$ cat config.mk
export PLATFORM = ihp-sg13g2
export DESIGN_NAME = sd_spi_controller_flat
export DESIGN_NICKNAME = d
export VERILOG_FILES = /design/src/rtl/sd_spi_controller_if.sv /design/src/rtl/sd_spi_controller.sv /design/src/flat_wrapper.sv
export SDC_FILE = /design/constraint.sdc
export NUM_CORES = 1
export LEC_CHECK = 0
export ABC_CLOCK_PERIOD_IN_PS = 4300
export BUFFER_PORTS_ARGS = -buffer_cell sg13g2_buf_4
export CORE_MARGIN = 20
export CORE_UTILIZATION = 61
export DETAILED_ROUTE_END_ITERATION = 7
export GPL_TIMING_DRIVEN = 0
export PLACE_DENSITY = 0.95
export RECOVER_POWER = 25
export SKIP_LAST_GASP = 1
export SYNTH_ARGS = -nofsm -noshare
export SYNTH_HDL_FRONTEND = slang
export SYNTH_SLANG_ARGS = --single-unit
$ cat constraint.sdc
create_clock -name clk -period 4.3 [get_ports clk]
set_clock_uncertainty 0.05 [all_clocks]
set_input_delay 0.215 -clock clk [delete_from_list [all_inputs] [get_ports clk]]
set_output_delay 0.215 -clock clk [all_outputs]
set_load 0.01 [all_outputs]
$ cat src/rtl/sd_spi_controller_if.sv
// Signal bundle of the SD SPI command engine: host request/status, response
// buffer write port and the four card pins.
interface sd_spi_controller_if #(
    parameter int MEMORY_SIZE_IN_BYTES = 30
);
    localparam int AW = $clog2(MEMORY_SIZE_IN_BYTES);

    // Card pins
    logic          sclk;
    logic          mosi;
    logic          miso;
    logic          ss;

    // Command and raw-transfer requests
    logic          start;
    logic [5:0]    cmd;
    logic [31:0]   arg;
    logic [6:0]    crc;
    logic [AW-1:0] nresponse;
    logic          raw_start;
    logic [AW-1:0] raw_size;
    logic [7:0]    raw_data;
    logic          raw_ss;

    // Response buffer write port and status
    logic          mem_wr;
    logic [AW-1:0] mem_addr;
    logic [7:0]    mem_data;
    logic          done;
    logic          busy;
    logic          timeout;

    modport slave (
        input  miso, start, cmd, arg, crc, nresponse,
               raw_start, raw_size, raw_data, raw_ss,
        output sclk, mosi, ss, mem_wr, mem_addr, mem_data, done, busy, timeout
    );

    modport master (
        output miso, start, cmd, arg, crc, nresponse,
               raw_start, raw_size, raw_data, raw_ss,
        input  sclk, mosi, ss, mem_wr, mem_addr, mem_data, done, busy, timeout
    );
endinterface

$ cat src/rtl/sd_spi_controller.sv
// SPI-mode SD card command engine: sends raw filler bytes or 6-byte commands
// over a mode-0 SPI master at clk/2 and writes the card's response bytes out.
module sd_spi_controller #(
    parameter int MEMORY_SIZE_IN_BYTES = 30
) (
    input  logic               clk,
    input  logic               rst_n,
    sd_spi_controller_if.slave bus
);
    localparam int AW = $clog2(MEMORY_SIZE_IN_BYTES);
    localparam int CW = (AW > 3) ? AW : 3;

    typedef enum logic [2:0] {
        IDLE,
        RAW,
        CMD_TX,
        POLL,
        RESP,
        FINISH
    } state_t;

    state_t        state, state_d;

    logic [3:0]    phase;
    logic [47:0]   tx_sh;
    logic [7:0]    rx_sh;
    logic [CW-1:0] byte_cnt;
    logic [2:0]    poll_cnt;
    logic [AW-1:0] resp_idx;
    logic          fin_stop;

    logic [AW-1:0] nresp_q;
    logic [AW-1:0] raw_size_q;
    logic [7:0]    raw_data_q;

    logic          ss_q;
    logic          done_q;
    logic          timeout_q;
    logic          mem_wr_q;
    logic [AW-1:0] mem_addr_q;
    logic [7:0]    mem_data_q;

    logic          accept_cmd;
    logic          accept_raw;
    logic          shifting;
    logic          byte_end;
    logic          hit;

    always_ff @(posedge clk or negedge rst_n) begin
        if (!rst_n) state <= IDLE;
        else        state <= state_d;
    end

    // NOTE: every signal gets a default before the case so no latch is inferred.
    always_comb begin
        state_d    = state;
        accept_cmd = 1'b0;
        accept_raw = 1'b0;
        // FINISH shifts only while its trailing byte is still going out
        shifting   = (state inside {RAW, CMD_TX, POLL, RESP}) ||
                     (state == FINISH && !fin_stop);
        byte_end   = shifting && (phase == 4'd15);
        hit        = !rx_sh[7];

        case (state)
            IDLE: begin
                if (bus.start) begin
                    accept_cmd = 1'b1;
                    state_d    = CMD_TX;
                end else if (bus.raw_start) begin
                    accept_raw = 1'b1;
                    state_d    = RAW;
                end
            end
            RAW: begin
                if (byte_end && byte_cnt == CW'(raw_size_q)) state_d = FINISH;
            end
            CMD_TX: begin
                if (byte_end && byte_cnt == CW'(5))
                    state_d = (nresp_q != '0) ? POLL : FINISH;
            end
            POLL: begin
                if (byte_end) begin
                    if (hit)                    state_d = (nresp_q == AW'(1)) ? FINISH : RESP;
                    else if (poll_cnt == 3'd7)  state_d = FINISH;
                end
            end
            RESP: begin
                if (byte_end && resp_idx == nresp_q - AW'(1)) state_d = FINISH;
            end
            FINISH: begin
                if (fin_stop) state_d = IDLE;
            end
            default: state_d = IDLE;
        endcase
    end

    // NOTE: sequential state is assigned with <= only; later assignments in
    // the same edge deliberately override earlier ones (byte reloads).
    always_ff @(posedge clk or negedge rst_n) begin
        if (!rst_n) begin
            phase      <= '0;
            tx_sh      <= '1;
            rx_sh      <= '0;
            byte_cnt   <= '0;
            poll_cnt   <= '0;
            resp_idx   <= '0;
            fin_stop   <= 1'b0;
            nresp_q    <= '0;
            raw_size_q <= '0;
            raw_data_q <= '0;
            ss_q       <= 1'b1;
            done_q     <= 1'b0;
            timeout_q  <= 1'b0;
            mem_wr_q   <= 1'b0;
            mem_addr_q <= '0;
            mem_data_q <= '0;
        end else begin
            mem_wr_q <= 1'b0;
            done_q   <= 1'b0;

            if (accept_cmd || accept_raw) begin
                phase     <= '0;
                byte_cnt  <= '0;
                poll_cnt  <= '0;
                resp_idx  <= '0;
                fin_stop  <= 1'b0;
                timeout_q <= 1'b0;
            end

            if (accept_cmd) begin
                // Whole frame in one register; 1-fill makes later bytes 0xFF
                tx_sh   <= {2'b01, bus.cmd, bus.arg, bus.crc, 1'b1};
                nresp_q <= bus.nresponse;
                ss_q    <= 1'b0;
            end else if (accept_raw) begin
                tx_sh      <= {bus.raw_data, 40'hFF_FFFF_FFFF};
                raw_size_q <= bus.raw_size;
                raw_data_q <= bus.raw_data;
                ss_q       <= bus.raw_ss;
            end else if (shifting) begin
                phase <= phase + 4'd1;
                if (!phase[0]) rx_sh <= {rx_sh[6:0], bus.miso};
                else           tx_sh <= {tx_sh[46:0], 1'b1};

                // Eighth bit is being sampled now; rx_sh[6] is the byte's bit 7
                if (phase == 4'd14 &&
                    (state == RESP || (state == POLL && !rx_sh[6]))) begin
                    mem_wr_q   <= 1'b1;
                    mem_addr_q <= resp_idx;
                    mem_data_q <= {rx_sh[6:0], bus.miso};
                end

                if (byte_end) begin
                    byte_cnt <= byte_cnt + CW'(1);
                    case (state)
                        RAW: begin
                            if (state_d == RAW) tx_sh <= {raw_data_q, 40'hFF_FFFF_FFFF};
                        end
                        POLL: begin
                            if (hit) begin
                                resp_idx <= resp_idx + AW'(1);
                            end else begin
                                poll_cnt <= poll_cnt + 3'd1;
                                if (poll_cnt == 3'd7) timeout_q <= 1'b1;
                            end
                        end
                        RESP:    resp_idx <= resp_idx + AW'(1);
                        default: ;
                    endcase

                    if (state == FINISH)       fin_stop <= 1'b1;
                    else if (state_d == FINISH) fin_stop <= (state == RAW);
                end
            end else if (state == FINISH) begin
                ss_q   <= 1'b1;
                done_q <= 1'b1;
            end
        end
    end

    assign bus.sclk     = shifting & phase[0];
    assign bus.mosi     = shifting ? tx_sh[47] : 1'b1;
    assign bus.ss       = ss_q;
    assign bus.busy     = (state != IDLE);
    assign bus.done     = done_q;
    assign bus.timeout  = timeout_q;
    assign bus.mem_wr   = mem_wr_q;
    assign bus.mem_addr = mem_addr_q;
    assign bus.mem_data = mem_data_q;

endmodule

$ cat src/flat_wrapper.sv
// flat-port wrapper written by rule: the top's interface ports become plain ports
module sd_spi_controller_flat 
#(
    parameter int MEMORY_SIZE_IN_BYTES = 30
)
  (clk, rst_n, bus_miso, bus_start, bus_cmd, bus_arg, bus_crc, bus_nresponse, bus_raw_start, bus_raw_size, bus_raw_data, bus_raw_ss, bus_sclk, bus_mosi, bus_ss, bus_mem_wr, bus_mem_addr, bus_mem_data, bus_done, bus_busy, bus_timeout);
  sd_spi_controller_if #(.MEMORY_SIZE_IN_BYTES(MEMORY_SIZE_IN_BYTES)) bus_i ();
  input  logic clk;
  input  logic rst_n;
  input wire logic [$bits(bus_i.miso)-1:0] bus_miso;
  input wire logic [$bits(bus_i.start)-1:0] bus_start;
  input wire logic [$bits(bus_i.cmd)-1:0] bus_cmd;
  input wire logic [$bits(bus_i.arg)-1:0] bus_arg;
  input wire logic [$bits(bus_i.crc)-1:0] bus_crc;
  input wire logic [$bits(bus_i.nresponse)-1:0] bus_nresponse;
  input wire logic [$bits(bus_i.raw_start)-1:0] bus_raw_start;
  input wire logic [$bits(bus_i.raw_size)-1:0] bus_raw_size;
  input wire logic [$bits(bus_i.raw_data)-1:0] bus_raw_data;
  input wire logic [$bits(bus_i.raw_ss)-1:0] bus_raw_ss;
  output wire logic [$bits(bus_i.sclk)-1:0] bus_sclk;
  output wire logic [$bits(bus_i.mosi)-1:0] bus_mosi;
  output wire logic [$bits(bus_i.ss)-1:0] bus_ss;
  output wire logic [$bits(bus_i.mem_wr)-1:0] bus_mem_wr;
  output wire logic [$bits(bus_i.mem_addr)-1:0] bus_mem_addr;
  output wire logic [$bits(bus_i.mem_data)-1:0] bus_mem_data;
  output wire logic [$bits(bus_i.done)-1:0] bus_done;
  output wire logic [$bits(bus_i.busy)-1:0] bus_busy;
  output wire logic [$bits(bus_i.timeout)-1:0] bus_timeout;
  assign bus_i.miso = bus_miso;
  assign bus_i.start = bus_start;
  assign bus_i.cmd = bus_cmd;
  assign bus_i.arg = bus_arg;
  assign bus_i.crc = bus_crc;
  assign bus_i.nresponse = bus_nresponse;
  assign bus_i.raw_start = bus_raw_start;
  assign bus_i.raw_size = bus_raw_size;
  assign bus_i.raw_data = bus_raw_data;
  assign bus_i.raw_ss = bus_raw_ss;
  assign bus_sclk = bus_i.sclk;
  assign bus_mosi = bus_i.mosi;
  assign bus_ss = bus_i.ss;
  assign bus_mem_wr = bus_i.mem_wr;
  assign bus_mem_addr = bus_i.mem_addr;
  assign bus_mem_data = bus_i.mem_data;
  assign bus_done = bus_i.done;
  assign bus_busy = bus_i.busy;
  assign bus_timeout = bus_i.timeout;
  sd_spi_controller #(.MEMORY_SIZE_IN_BYTES(MEMORY_SIZE_IN_BYTES)) u_core (.clk(clk), .rst_n(rst_n), .bus(bus_i));
endmodule
==> results.sh, run 1 <==
export IMPL_crit_reg2reg_launch="u_core.state[0]"
export IMPL_nWellTaps=0
export IMPL_dr_pass1_iters=5
export IMPL_drive_above_1_share=0.189
export IMPL_worstSetupPathType="register to register"
export IMPL_dp_cells=608
export IMPL_cts_tree="done"
export IMPL_drt_wl_total_um=22300
export IMPL_drc=0
export IMPL_synth_compound_area_share=0.142
export IMPL_syn2layout_area_growth_pct=29.4
export IMPL_dr_total_vias=4731
export IMPL_end_kind="register"
export IMPL_globalRouteOverflowTotal=0
export IMPL_post_cts_resized=0
export IMPL_cts_sink_count=112
export IMPL_final_cell_mix="dfrbpq_1, buf_4, buf_1"
export IMPL_drt_initial_drc_count=363
export IMPL_post_place_ws_ns=2.25
export IMPL_power_per_cell_area_nw_per_um2=164
export IMPL_synth_avg_cell_area_um2=19.8
export IMPL_antenna_found_initial=0
export IMPL_start_util=0.631
export IMPL_fin_area_um2=12300
export IMPL_drv_cap=0
export IMPL_dieArea_um2=27100
export IMPL_fin_crit_ns=2.14
export IMPL_syn_num_nets=548
export IMPL_crit_cells=15
export IMPL_die_width_um=165
export IMPL_r2r_cells=15
export IMPL_syn_area_um2=9490
export IMPL_hold_viol_final=0
export IMPL_rsz0062_at_grt="no"
export IMPL_numCtsBuffers=17
export IMPL_via_per_inst=7.00
export IMPL_r2r_slack_ns=2.16
export IMPL_place_gp_congestion=0.556
export IMPL_placed_cell_area_um2=11100
export IMPL_layout_commonest_cell="dfrbpq_1"
export IMPL_fin_cells=676
export IMPL_fin_setup_tns_ns=0
export IMPL_cp_top_family="buffers and inverters"
export IMPL_crit_path_max_fanout=8
export IMPL_cp_slowest_cell="buf_1"
export IMPL_yosysSeqAreaShare=0.578
export IMPL_ys_types=32
export IMPL_drv_fanout=1
export IMPL_ant_nets=0
export IMPL_multiInputGateArea_um2=3440
export IMPL_htree_levels=4
export IMPL_cp_endpoint="u_core.tx_sh[36]"
export IMPL_startpoint="u_core.state[0]"
export IMPL_grt_max_degree=17
export IMPL_coreArea_um2=15000
export IMPL_worstPathRequired_ns=4.45
export IMPL_drv_slew=0
export IMPL_nets=747
export IMPL_synth_comb_area_leader="compound AO/OA/AOI/OAI gates"
export IMPL_utilization=0.817
export IMPL_synth_area_mux_share=0.0956
export IMPL_fmax_mhz=468
export IMPL_whs_ns=0.0303
export IMPL_critical_path_most_common_cell="buf_1"
export IMPL_critPathLaunchType="register"
export IMPL_io_pins=89
export IMPL_arrival_ns=2.28
export IMPL_synth_xor_area_share=0.0184
export IMPL_clk_path_buf_depth=2
export IMPL_min_period_over_period=0.497
export IMPL_crit_buf_inv=9
export IMPL_die_y_um=165
export IMPL_port_buffers=88
export IMPL_slew_headroom=0.875
export IMPL_track_usage=0.110
export IMPL_clock_latency_ns=0.34
export IMPL_setup_violations=0
export IMPL_r2r_end="u_core.tx_sh[36]"
export IMPL_setup_ws_ns=2.16
export IMPL_rows=32
export IMPL_clk_pin_slew_worst_paths_ns=0.04
export IMPL_root_buffer="buf_4"
export IMPL_grt_pass1_vias=4617
export IMPL_routedWlPerCell_um=33.0
export IMPL_slowest_delay_ns=0.20
export IMPL_regArea_um2=5490
export IMPL_crit_chain="buf_2 -> a21o_1 -> a21oi_1 -> buf_4 -> buf_1 -> and2_1 -> buf_2 -> and2_1 -> buf_4 -> buf_16 -> buf_1 -> buf_16 -> buf_1 -> a22oi_1 -> o21ai_1"
export IMPL_min_path_type="input port to register"
export IMPL_p_leak_nw=292
export IMPL_grt_first_pass_wirelength_um=33200
export IMPL_synthCells=479
export IMPL_status="finished, violations left"
export IMPL_tightest_slew_ns=0.314
export IMPL_violations="fanout limit"
export IMPL_ir_drop_mv=2.22
export IMPL_dp_hpwl_um=14500
export IMPL_ys_ff_latch=112
export IMPL_synth_simple_area_share=0.106
export IMPL_fillers=499
export IMPL_n_antenna_cell=0
export IMPL_yosysWarnings=1
export IMPL_total_power_mw=2.01
power by group:
group	switching, mW	internal (mW)
clock	0.249	0.281
sequential	0.00224	1.39
combinational	0.0317	0.0583
registers in the layout, indices dropped and copies added, names as in the netlist, 8 cells and up:
| signal | count |
|---|---|
| u_core.tx_sh | 48 |
| u_core.bus.mem_data | 8 |
| u_core.raw_data_q | 8 |
| u_core.rx_sh | 8 |
worst min path at each step:
stage	start	end	slack, ns	cells past startpoint
4_1_cts	bus_raw_size[2]	u_core.raw_size_q[2]	0.008	2
3_5_place_dp	u_core.raw_data_q[6]	u_core.raw_data_q[6]	0.24	2
2_1_floorplan	u_core.tx_sh[0]	u_core.tx_sh[0]	0.20	1
3_3_place_gp	u_core.tx_sh[0]	u_core.tx_sh[0]	0.22	1
5_1_grt	bus_nresponse[2]	u_core.nresp_q[2]	-0.001	2
6_report	bus_raw_data[0]	u_core.raw_data_q[0]	0.03	2
area by class of cell:
class,instances,area share
Timing Repair Buffer,180,0.195
Multi-Input combinational cell,312,0.280
Sequential cell,112,0.447
Inverter,13,0.00576
Clock buffer,17,0.0319
Buffer,42,0.0399
layer usage:
metal   share of wire  vias up  wire, um  GRT usage
Metal1              -     2206         -          -
Metal2           0.54     2225     12100      0.306
Metal5         0.0015        -        33          0
Metal3           0.37      293      8340      0.148
Metal4          0.079        7      1770    0.00714
cell usage after synthesis:
cell type,number,share of area
mux2_1,50,0.096
nor4_1,4,0.0046
or2_1,4,0.0038
nor2b_1,8,0.0076
buf_16,2,0.0096
nor2_1,22,0.017
xor2_1,10,0.015
buf_1,20,0.015
nand4_1,6,0.0069
xnor2_1,2,0.0031
buf_8,2,0.0050
nand2b_1,15,0.014
o21ai_1,55,0.053
and2_1,8,0.0076
nor2_2,1,0.0011
nand3_1,13,0.012
a21o_1,4,0.0054
a22oi_1,49,0.056
buf_4,8,0.012
nor3_1,9,0.0086
nor3_2,1,0.0017
nand2_1,16,0.012
dfrbpq_1,112,0.58
a221oi_1,1,0.0015
buf_2,10,0.0096
or4_1,1,0.0015
and3_1,1,0.0013
inv_1,13,0.0075
nand3b_1,2,0.0027
and4_1,1,0.0015
or3_1,1,0.0013
a21oi_1,28,0.027
worst reg2reg max path: cells and delay by family, from the launching register on:
kind | cells | stage delay, ns
buf+inv | 9 | 1.17
compound gates | 4 | 0.37
simple gates | 2 | 0.23
flops | 1 | 0.17
kinds of logic after synthesis:
| family | count (synthesis) |
|---|---|
| XOR/XNOR | 12 |
| multiplexers | 50 |
| AO/OA/AOI/OAI | 137 |
| flip-flops | 112 |
| AND/OR/NAND/NOR | 113 |
| buffers and inverters | 55 |
what timing repair did:
item / CTS / global route
endpoints found under the hold margin: 40 / 11
setup buffers: 0 / 0
hold buffers: 40 / 11
(Power assumes the default switching activity.)
==> run 2: changes to the inputs <==
--- a/config.mk
+++ b/config.mk
@@ -5,13 +5,13 @@
 export SDC_FILE = /design/constraint.sdc
 export NUM_CORES = 1
 export LEC_CHECK = 0
-export ABC_CLOCK_PERIOD_IN_PS = 4300
+export ABC_CLOCK_PERIOD_IN_PS = 2200
 export BUFFER_PORTS_ARGS = -buffer_cell sg13g2_buf_4
 export CORE_MARGIN = 20
-export CORE_UTILIZATION = 61
+export CORE_UTILIZATION = 56
 export DETAILED_ROUTE_END_ITERATION = 7
 export GPL_TIMING_DRIVEN = 0
-export PLACE_DENSITY = 0.95
+export PLACE_DENSITY = 0.88
 export RECOVER_POWER = 25
 export SKIP_LAST_GASP = 1
 export SYNTH_ARGS = -nofsm -noshare
==> constraint.sdc (replaced) <==
create_clock -name clk -period 2.2 [get_ports clk]
set_clock_uncertainty 0.05 [all_clocks]
set_input_delay 0.11 -clock clk [delete_from_list [all_inputs] [get_ports clk]]
set_output_delay 0.11 -clock clk [all_outputs]
set_load 0.01 [all_outputs]
==> run 2 against run 1 <==
Net effect:
- the run still ends with fanout limit unresolved
- sequential power is 95% higher
- clock power is 92% higher
- worst setup slack worse by 2.0 ns
- final area is 1.9% higher
- critical path depth stayed put
- core utilization is 4.2 points lower
- highest routed layer unchanged
- power is 95% higher
- sequential share of layout area is 0.85 points lower
- largest cell class unchanged
- critical endpoint unchanged
- first-iteration DRC count is 29% lower
- flip-flop and latch count stayed put
- non-clock buffer count is 15 higher
==> results.sh, run 2 (synthesis results as in run 1) <==
export IMPL_fillers=585
export IMPL_crit_path_max_fanout=8
export IMPL_regArea_um2=5490
export IMPL_dr_pass1_iters=4
export IMPL_cts_tree="done"
export IMPL_r2r_cells=15
export IMPL_setup_violations=0
export IMPL_port_buffers=88
export IMPL_drt_initial_drc_count=258
export IMPL_nWellTaps=0
export IMPL_tightest_slew_ns=0.298
export IMPL_drive_above_1_share=0.187
export IMPL_drt_wl_total_um=21400
export IMPL_worstSetupPathType="register to register"
export IMPL_routedWlPerCell_um=31.0
export IMPL_clock_latency_ns=0.34
export IMPL_clk_pin_slew_worst_paths_ns=0.04
export IMPL_grt_first_pass_wirelength_um=33200
export IMPL_final_cell_mix="dfrbpq_1, buf_4, dlygate4sd3_1"
export IMPL_grt_busiest_layer="Metal2"
export IMPL_placed_cell_area_um2=11100
export IMPL_htree_levels=4
export IMPL_cts_sink_count=112
export IMPL_hold_end="u_core.tx_sh[21]"
export IMPL_ant_nets=0
export IMPL_arrival_ns=2.21
export IMPL_io_pins=89
export IMPL_clk_path_buf_depth=2
export IMPL_track_usage=0.103
export IMPL_fin_setup_tns_ns=0
export IMPL_status="finished, violations left"
export IMPL_start_util=0.587
export IMPL_fin_crit_ns=2.07
export IMPL_via_per_inst=6.65
export IMPL_min_period_over_period=0.942
export IMPL_hold_path_startpoint="bus_start"
export IMPL_die_y_um=170
export IMPL_r2r_end="u_core.tx_sh[36]"
export IMPL_slew_headroom=0.881
export IMPL_fin_area_um2=12500
export IMPL_drc=0
export IMPL_dr_total_vias=4594
export IMPL_r2r_slack_ns=0.13
export IMPL_globalRouteOverflowTotal=0
export IMPL_dp_hpwl_um=14600
export IMPL_end_kind="register"
export IMPL_place_gp_congestion=0.543
export IMPL_grt_use_metal4=0.00588
export IMPL_hold_depth=4
export IMPL_grt_pass1_vias=4593
export IMPL_grt_use_metal3=0.135
export IMPL_worstPathRequired_ns=2.34
export IMPL_n_antenna_cell=0
export IMPL_drv_cap=0
export IMPL_numCtsBuffers=17
export IMPL_min_path_type="input port to register"
export IMPL_violations="fanout limit"
export IMPL_whs_ns=0.108
export IMPL_nets=762
export IMPL_hold_viol_final=0
export IMPL_ir_drop_mv=2.95
export IMPL_drv_fanout=1
export IMPL_rsz0062_at_grt="no"
export IMPL_rows=33
export IMPL_fmax_mhz=483
export IMPL_grt_max_degree=17
export IMPL_multiInputGateArea_um2=3440
export IMPL_root_buffer="buf_4"
export IMPL_syn2layout_area_growth_pct=31.9
export IMPL_layout_commonest_cell="dfrbpq_1"
export IMPL_power_per_cell_area_nw_per_um2=313
export IMPL_fin_cells=691
export IMPL_use_metal2=0.291
export IMPL_p_leak_nw=350
export IMPL_largest_register="u_core.tx_sh"
export IMPL_dieArea_um2=29000
export IMPL_drv_slew=0
export IMPL_crit_reg2reg_launch="u_core.state[0]"
export IMPL_dp_cells=609
export IMPL_largest_reg_flops=48
export IMPL_coreArea_um2=16200
export IMPL_die_width_um=170
export IMPL_critPathLaunchType="register"
export IMPL_antenna_found_initial=0
-- run 2: repair_timing --
action | 4_1_cts | 5_1_grt
setup endpoints to repair | 0 | 7
resized for setup | 0 | 1
setup buffers | 0 | 0
hold endpoints to repair | 67 | 0
hold buffers | 65 | 0
-- run 2: power by group --
group	switching, mW	internal [mW]	total [mW]
clock	0.468	0.549	1.02
sequential	0.00419	2.71	2.71
combinational	0.0635	0.127	0.191
-- run 2: worst max-delay path by stage --
stage / startpoint / to
3_3_place_gp: u_core.phase[1] / u_core.tx_sh[34]
4_1_cts: u_core.state[0] / u_core.tx_sh[36]
3_5_place_dp: u_core.state[0] / u_core.tx_sh[36]
5_1_grt: u_core.state[0] / u_core.tx_sh[36]
6_report: u_core.state[0] / u_core.tx_sh[36]
2_1_floorplan: u_core.phase[1] / u_core.tx_sh[30]
-- run 2: critical path: stages, from the launching register on --
cell	delay [ns]
dfrbpq_1	0.17
buf_2	0.11
a21o_1	0.12
a21oi_1	0.08
buf_4	0.11
buf_1	0.16
and2_1	0.13
buf_2	0.11
and2_1	0.10
buf_4	0.11
buf_16	0.07
buf_2	0.14
buf_16	0.10
buf_1	0.16
a22oi_1	0.13
o21ai_1	0.08
-- run 2: area by class of cell --
type                    instances  area share
flip-flops and latches        112       0.438
multi-input cells             312       0.275
repair buffers                195       0.211
plain buffers                  42      0.0391
clock buffers                  17      0.0313
inverters                      13     0.00565
-- run 2: through the flow --
stage	util	setup WS, ns	total power, mW
after floorplan	-	0.783	2.75
after global placement	0.666	0.658	2.84
after detailed placement	0.685	0.112	2.86
after CTS	0.775	0.0671	3.92
after global routing	0.774	0.0264	4.02
final	0.774	0.129	3.92
-- run 2: layer usage --
layer   routed length [um]  share of wire  vias up
Metal5                  23         0.0011        -
Metal3                8250           0.38      223
Metal4                1490          0.069        4
Metal1                   -              -     2224
Metal2               11700           0.54     2143
